===== config.mk =====
export PLATFORM = ihp-sg13g2
export DESIGN_NAME = tamagotchi_btn_frontend
export DESIGN_NICKNAME = d
export VERILOG_FILES = /design/src/rtl/tamagotchi_pkg.sv /design/src/rtl/tamagotchi_btn_frontend_debounce.sv /design/src/rtl/tamagotchi_btn_frontend.sv
export SDC_FILE = /design/constraint.sdc
export NUM_CORES = 1
export LEC_CHECK = 0
export ABC_AREA = 0
export ABC_CLOCK_PERIOD_IN_PS = 1500
export BUFFER_PORTS_ARGS = -buffer_cell sg13g2_buf_4
export CORE_ASPECT_RATIO = 0.7
export CORE_MARGIN = 25
export CORE_UTILIZATION = 30
export DETAILED_ROUTE_END_ITERATION = 16
export PLACE_DENSITY = 0.49
export SLEW_MARGIN = 20
export SYNTH_ARGS = -nofsm -noshare
export SYNTH_HDL_FRONTEND = slang
export SYNTH_HIERARCHICAL = 1
export SYNTH_SLANG_ARGS = --single-unit
export TNS_END_PERCENT = 50

===== constraint.sdc =====
create_clock -name clk -period 1.5 [get_ports clk]
set_input_delay 0.3 -clock clk [delete_from_list [all_inputs] [get_ports clk]]
set_output_delay 0.3 -clock clk [all_outputs]
set_load 0.01 [all_outputs]

===== src/rtl/tamagotchi_pkg.sv =====
// Shared constants and button indices for the tamagotchi pet.
// Default cycle counts derive from the 50 MHz board clock.
package tamagotchi_pkg;

  localparam int CLK_HZ  = 50_000_000;
  localparam int DEB_MS  = 20;
  localparam int HOLD_MS = 5000;

  localparam int DEB_CYCLES_DEF  = (CLK_HZ / 1000) * DEB_MS;   // 1_000_000
  localparam int HOLD_CYCLES_DEF = (CLK_HZ / 1000) * HOLD_MS;  // 250_000_000

  typedef enum logic [2:0] {
    SALUD     = 3'd0,
    ENERGIA   = 3'd1,
    HAMBRE    = 3'd2,
    DIVERSION = 3'd3,
    RESET     = 3'd4,
    TEST      = 3'd5
  } btn_idx_e;

  // The light sensor rides in the slot after the six buttons.
  localparam int IDX_LEDSIGN = 6;
  localparam int NUM_IN      = 7;

endpackage


===== src/rtl/tamagotchi_btn_frontend_debounce.sv =====
// btn_debounce: 2-FF synchronizer plus counter debouncer for one raw input.
//   clk, rst_n : clock, async active-low reset
//   raw        : asynchronous raw input
//   level      : debounced level, active-high (inverted when RST_LVL=1)
//   rise       : registered one-cycle strobe on each accepted 0->1 of level
// RST_LVL is the idle level of the raw pin; an idle-high pin is treated
// as active-low and inverted after synchronization.
module btn_debounce #(
  parameter int   DEB_CYCLES = 1_000_000,
  parameter logic RST_LVL    = 1'b1
) (
  input  logic clk,
  input  logic rst_n,
  input  logic raw,
  output logic level,
  output logic rise
);

  localparam int CW = $clog2(DEB_CYCLES + 1);

  logic          sync1, sync2;
  logic          active;
  logic [CW-1:0] cnt;

  assign active = sync2 ^ RST_LVL;

  always_ff @(posedge clk or negedge rst_n) begin
    if (!rst_n) begin
      sync1 <= RST_LVL;
      sync2 <= RST_LVL;
      level <= 1'b0;
      rise  <= 1'b0;
      cnt   <= '0;
    end else begin
      sync1 <= raw;
      sync2 <= sync1;
      rise  <= 1'b0;
      if (active == level) begin
        cnt <= '0;
      end else if (cnt == CW'(DEB_CYCLES - 1)) begin
        // This cycle is the DEB_CYCLES-th consecutive differing sample.
        level <= active;
        rise  <= active;
        cnt   <= '0;
      end else begin
        cnt <= cnt + 1'b1;
      end
    end
  end

endmodule


===== src/rtl/tamagotchi_btn_frontend.sv =====
// tamagotchi_btn_frontend: conditions the six raw pushbuttons and the light
// sensor for the control FSM.
//   clk, rst_n           : clock, async active-low reset
//   btn_*_n              : raw active-low buttons
//   ledsign_raw          : raw active-high light sensor
//   btn_salud/energia/hambre/diversion : one-cycle press pulses
//   btn_reset, btn_test  : one-cycle pulses after a continuous long hold
//   ledsign              : debounced sensor level
// Action presses are dropped while reset or test is held; reset wins over
// test, whose hold count is frozen at zero while reset is held.
module tamagotchi_btn_frontend
  import tamagotchi_pkg::*;
#(
  parameter int DEB_CYCLES  = DEB_CYCLES_DEF,
  parameter int HOLD_CYCLES = HOLD_CYCLES_DEF
) (
  input  logic clk,
  input  logic rst_n,
  input  logic btn_salud_n,
  input  logic btn_energia_n,
  input  logic btn_hambre_n,
  input  logic btn_diversion_n,
  input  logic btn_reset_n,
  input  logic btn_test_n,
  input  logic ledsign_raw,
  output logic btn_salud,
  output logic btn_energia,
  output logic btn_hambre,
  output logic btn_diversion,
  output logic btn_reset,
  output logic btn_test,
  output logic ledsign
);

  localparam int HW = $clog2(HOLD_CYCLES + 1);

  logic [NUM_IN-1:0] raw, lvl, rise;

  assign raw = {ledsign_raw, btn_test_n, btn_reset_n, btn_diversion_n,
                btn_hambre_n, btn_energia_n, btn_salud_n};

  for (genvar i = 0; i < NUM_IN; i++) begin : g_deb
    btn_debounce #(
      .DEB_CYCLES (DEB_CYCLES),
      .RST_LVL    (i != IDX_LEDSIGN)
    ) u_deb (
      .clk   (clk),
      .rst_n (rst_n),
      .raw   (raw[i]),
      .level (lvl[i]),
      .rise  (rise[i])
    );
  end

  assign ledsign = lvl[IDX_LEDSIGN];

  logic          mask;
  logic          rst_hold, tst_hold;
  logic [HW-1:0] hcnt_rst, hcnt_tst;
  logic          done_rst, done_tst;
  logic          fire_rst, fire_tst;

  assign mask     = lvl[RESET] | lvl[TEST];
  assign rst_hold = lvl[RESET];
  assign tst_hold = lvl[TEST] & ~lvl[RESET];

  // done_* remembers that this press already fired, so a saturated counter
  // (or a test count restarted after reset is let go) cannot fire twice.
  assign fire_rst = rst_hold && (hcnt_rst == HW'(HOLD_CYCLES)) && !done_rst;
  assign fire_tst = tst_hold && (hcnt_tst == HW'(HOLD_CYCLES)) && !done_tst;

  always_ff @(posedge clk or negedge rst_n) begin
    if (!rst_n) begin
      btn_salud     <= 1'b0;
      btn_energia   <= 1'b0;
      btn_hambre    <= 1'b0;
      btn_diversion <= 1'b0;
      btn_reset     <= 1'b0;
      btn_test      <= 1'b0;
      hcnt_rst      <= '0;
      hcnt_tst      <= '0;
      done_rst      <= 1'b0;
      done_tst      <= 1'b0;
    end else begin
      btn_salud     <= rise[SALUD]     & ~mask;
      btn_energia   <= rise[ENERGIA]   & ~mask;
      btn_hambre    <= rise[HAMBRE]    & ~mask;
      btn_diversion <= rise[DIVERSION] & ~mask;

      if (!rst_hold)                          hcnt_rst <= '0;
      else if (hcnt_rst != HW'(HOLD_CYCLES))  hcnt_rst <= hcnt_rst + 1'b1;

      if (!tst_hold)                          hcnt_tst <= '0;
      else if (hcnt_tst != HW'(HOLD_CYCLES))  hcnt_tst <= hcnt_tst + 1'b1;

      done_rst  <= lvl[RESET] & (done_rst | fire_rst);
      done_tst  <= lvl[TEST]  & (done_tst | fire_tst);
      btn_reset <= fire_rst;
      btn_test  <= fire_tst;
    end
  end

endmodule


==> results.sh <==
export IMPL_routed_wl_mm=31.9
export IMPL_cts_resized=0
export IMPL_grtUsageTotal_pct=4.34
export IMPL_utilization_pct=34.7
export IMPL_cts_tree="done"
export IMPL_arrival_ns=1.51
export IMPL_maxSlewHeadroom_pct=83.7
export IMPL_place_ws_ns=0.155
export IMPL_rows=57
export IMPL_route_metal3_wl_mm=16.7
export IMPL_ir_worst_vdd_uv=7380
export IMPL_drv_cap=0
export IMPL_antennaDiodeCount=0
export IMPL_postCtsSetupRepairBufs=0
export IMPL_path_clk_slew_ns=0.02
export IMPL_clk_insertion_delay_late_ns=0.26
export IMPL_antenna_found_initial=0
export IMPL_grt_first_pass_wirelength_mm=54.0
export IMPL_critPathBufInv=1
export IMPL_fin_nets=1303
export IMPL_syn_nets=1175
export IMPL_flow_area_growth_from_synthesis_pct=12.8
export IMPL_gp_congestion=0.455
export IMPL_rsz0062_at_grt="false"
export IMPL_nWellTaps=0
export IMPL_cellLeakagePower_nw=2870
export IMPL_hold_ws_ns=0.133
export IMPL_hold_viol_final=0
export IMPL_stdcell_count=1296
export IMPL_drtAntennaViolNets=0
export IMPL_critPathLaunchType="flop"
export IMPL_hp_class="input port to flop"
export IMPL_numCtsBuffers=38
export IMPL_cts_hold_buffers=0
export IMPL_drc=0
export IMPL_route_metal4_wl_um=87
export IMPL_end_kind="flop"
export IMPL_setup_viol_count_final=0
export IMPL_fin_crit_ns=1.38
export IMPL_drtIter0Drc=308
export IMPL_drv_slew=0
export IMPL_critPathKind="flop to flop"
export IMPL_dieHeight_um=270
export IMPL_drt_pass1_iter_count=4
export IMPL_via_count=8445
export IMPL_crit_chain="and4_1, nand3_1, buf_2, or3_1, a21oi_1"
export IMPL_avgSynthCellArea_um2=17.9
export IMPL_routedWlPerCell_um=24.6
export IMPL_finalSetupTns_ns=0
export IMPL_power_density_nw_per_um2=617
export IMPL_h_tree_depth=3
export IMPL_place_inst=1254
export IMPL_cp_max_fo=8
export IMPL_cp_required_ns=1.63
export IMPL_cts_buffer_depth=3
export IMPL_grt_pass1_vias=9160
export IMPL_yosys_warnings=10
export IMPL_drv_fanout=0
export IMPL_die_area_um2=98700
export IMPL_run_status="finished, final reports clean"
export IMPL_fmax_mhz=726
export IMPL_setup_slack_ns=0.122
export IMPL_metal2_length_mm=15.2
export IMPL_clkSinkCount=229
export IMPL_io_pins=16
export IMPL_start_util_pct=30.8
export IMPL_skew_ns=0.00481
export IMPL_grt_max_degree=9
export IMPL_overflow=0
export IMPL_root_buffer="buf_16"
export IMPL_cpPeakStageDelay_ns=0.31
export IMPL_cp_slowest_cell="nand3_1"
export IMPL_dpl_hpwl_mm=23.2
export IMPL_via_per_inst=6.52
export IMPL_critPathTopFamily="simple AND/OR/NAND/NOR gates"
export IMPL_tightest_slew_ns=0.408
export IMPL_core_area_um2=67700
export IMPL_place_port_buffers=15
export IMPL_drive_gt1_share_pct=7.18
export IMPL_min_period_over_period_pct=91.9
export IMPL_synth_cell_area_um2=20800
export IMPL_die_w_um=365
export IMPL_synth_cells=1166
-- placed cells by master, fill, tap and decap left out --
cell type,n
nor2_1,185
or4_2,7
xnor2_1,92
a221oi_1,6
and3_1,15
dfrbpq_1,229
buf_16,41
a21o_1,1
nand3_1,47
nor4_2,9
or3_2,2
nand4_1,81
and4_1,27
nor3_2,1
xor2_1,46
buf_8,4
nand2b_1,1
or3_1,17
nor4_1,23
buf_1,88
o21ai_1,52
nor3_1,24
nand3b_1,21
nor2b_1,16
buf_4,17
nand2_1,45
a21oi_1,42
mux2_1,17
buf_2,12
or2_1,7
and2_1,45
or4_1,18
inv_1,58
-- registers in the layout, indices dropped and copies added, names as in the netlist, 4 cells and up --
signal and count:
hcnt_rst 28, g_deb.u_deb/cnt 140, g_deb.u_deb/rise 4, g_deb.u_deb/level 7, g_deb.u_deb/sync1 7, g_deb.u_deb/sync2 6
hcnt_tst 28
-- worst register-to-register path, delay by kind of cell, from the launching register on --
| family | cells | stage delay (ns) |
|---|---|---|
| flops | 1 | 0.24 |
| compound gates | 1 | 0.08 |
| simple gates | 3 | 0.74 |
| buf+inv | 1 | 0.18 |
-- metrics by stage --
| step | cell area (um^2) | total power, mW |
|---|---|---|
| floorplan | 20800 | 8.50 |
| global placement | 21600 | 8.66 |
| detailed placement | 21600 | 8.66 |
| CTS | 23500 | 14.6 |
| global route | 23500 | 14.9 |
| finish | 23500 | 14.5 |
-- final cells by class --
type,instances,area (um^2)
multi-input combinational,847,9020
timing repair buffer,120,1070
inverter,58,316
fill,4304,44200
clock buffer,42,1880
sequential,229,11200
-- routing by layer --
metal	vias to the layer above	part of all wire [%]	GRT usage, %
Metal5	-	0	0
Metal1	4524	-	-
Metal4	0	0.27	0
Metal2	3885	47	8.96
Metal3	36	52	8.39
-- power by group --
group          switching, mW  internal (mW)
clock network           1.89           4.02
logic                  0.142         0.0740
registers             0.0409           8.33
total                   2.08           12.4
-- final timing paths --
check	slack [ns]	startpoint	cells past startpoint	endpoint
setup reg to reg	0.12	hcnt_tst[5]	5	hcnt_tst[18]
hold / removal	0.13	ledsign_raw	1	g_deb[6].u_deb/sync1
setup / recovery	0.12	hcnt_tst[5]	5	hcnt_tst[18]
hold reg to reg	0.19	g_deb[0].u_deb/sync1	0	g_deb[0].u_deb/sync2
min in group asynchronous	0.38	rst_n	2	g_deb[2].u_deb/cnt[4]
max in group asynchronous	0.71	rst_n	3	g_deb[2].u_deb/cnt[15]
No activity file was read; power rests on OpenSTA's default activity.
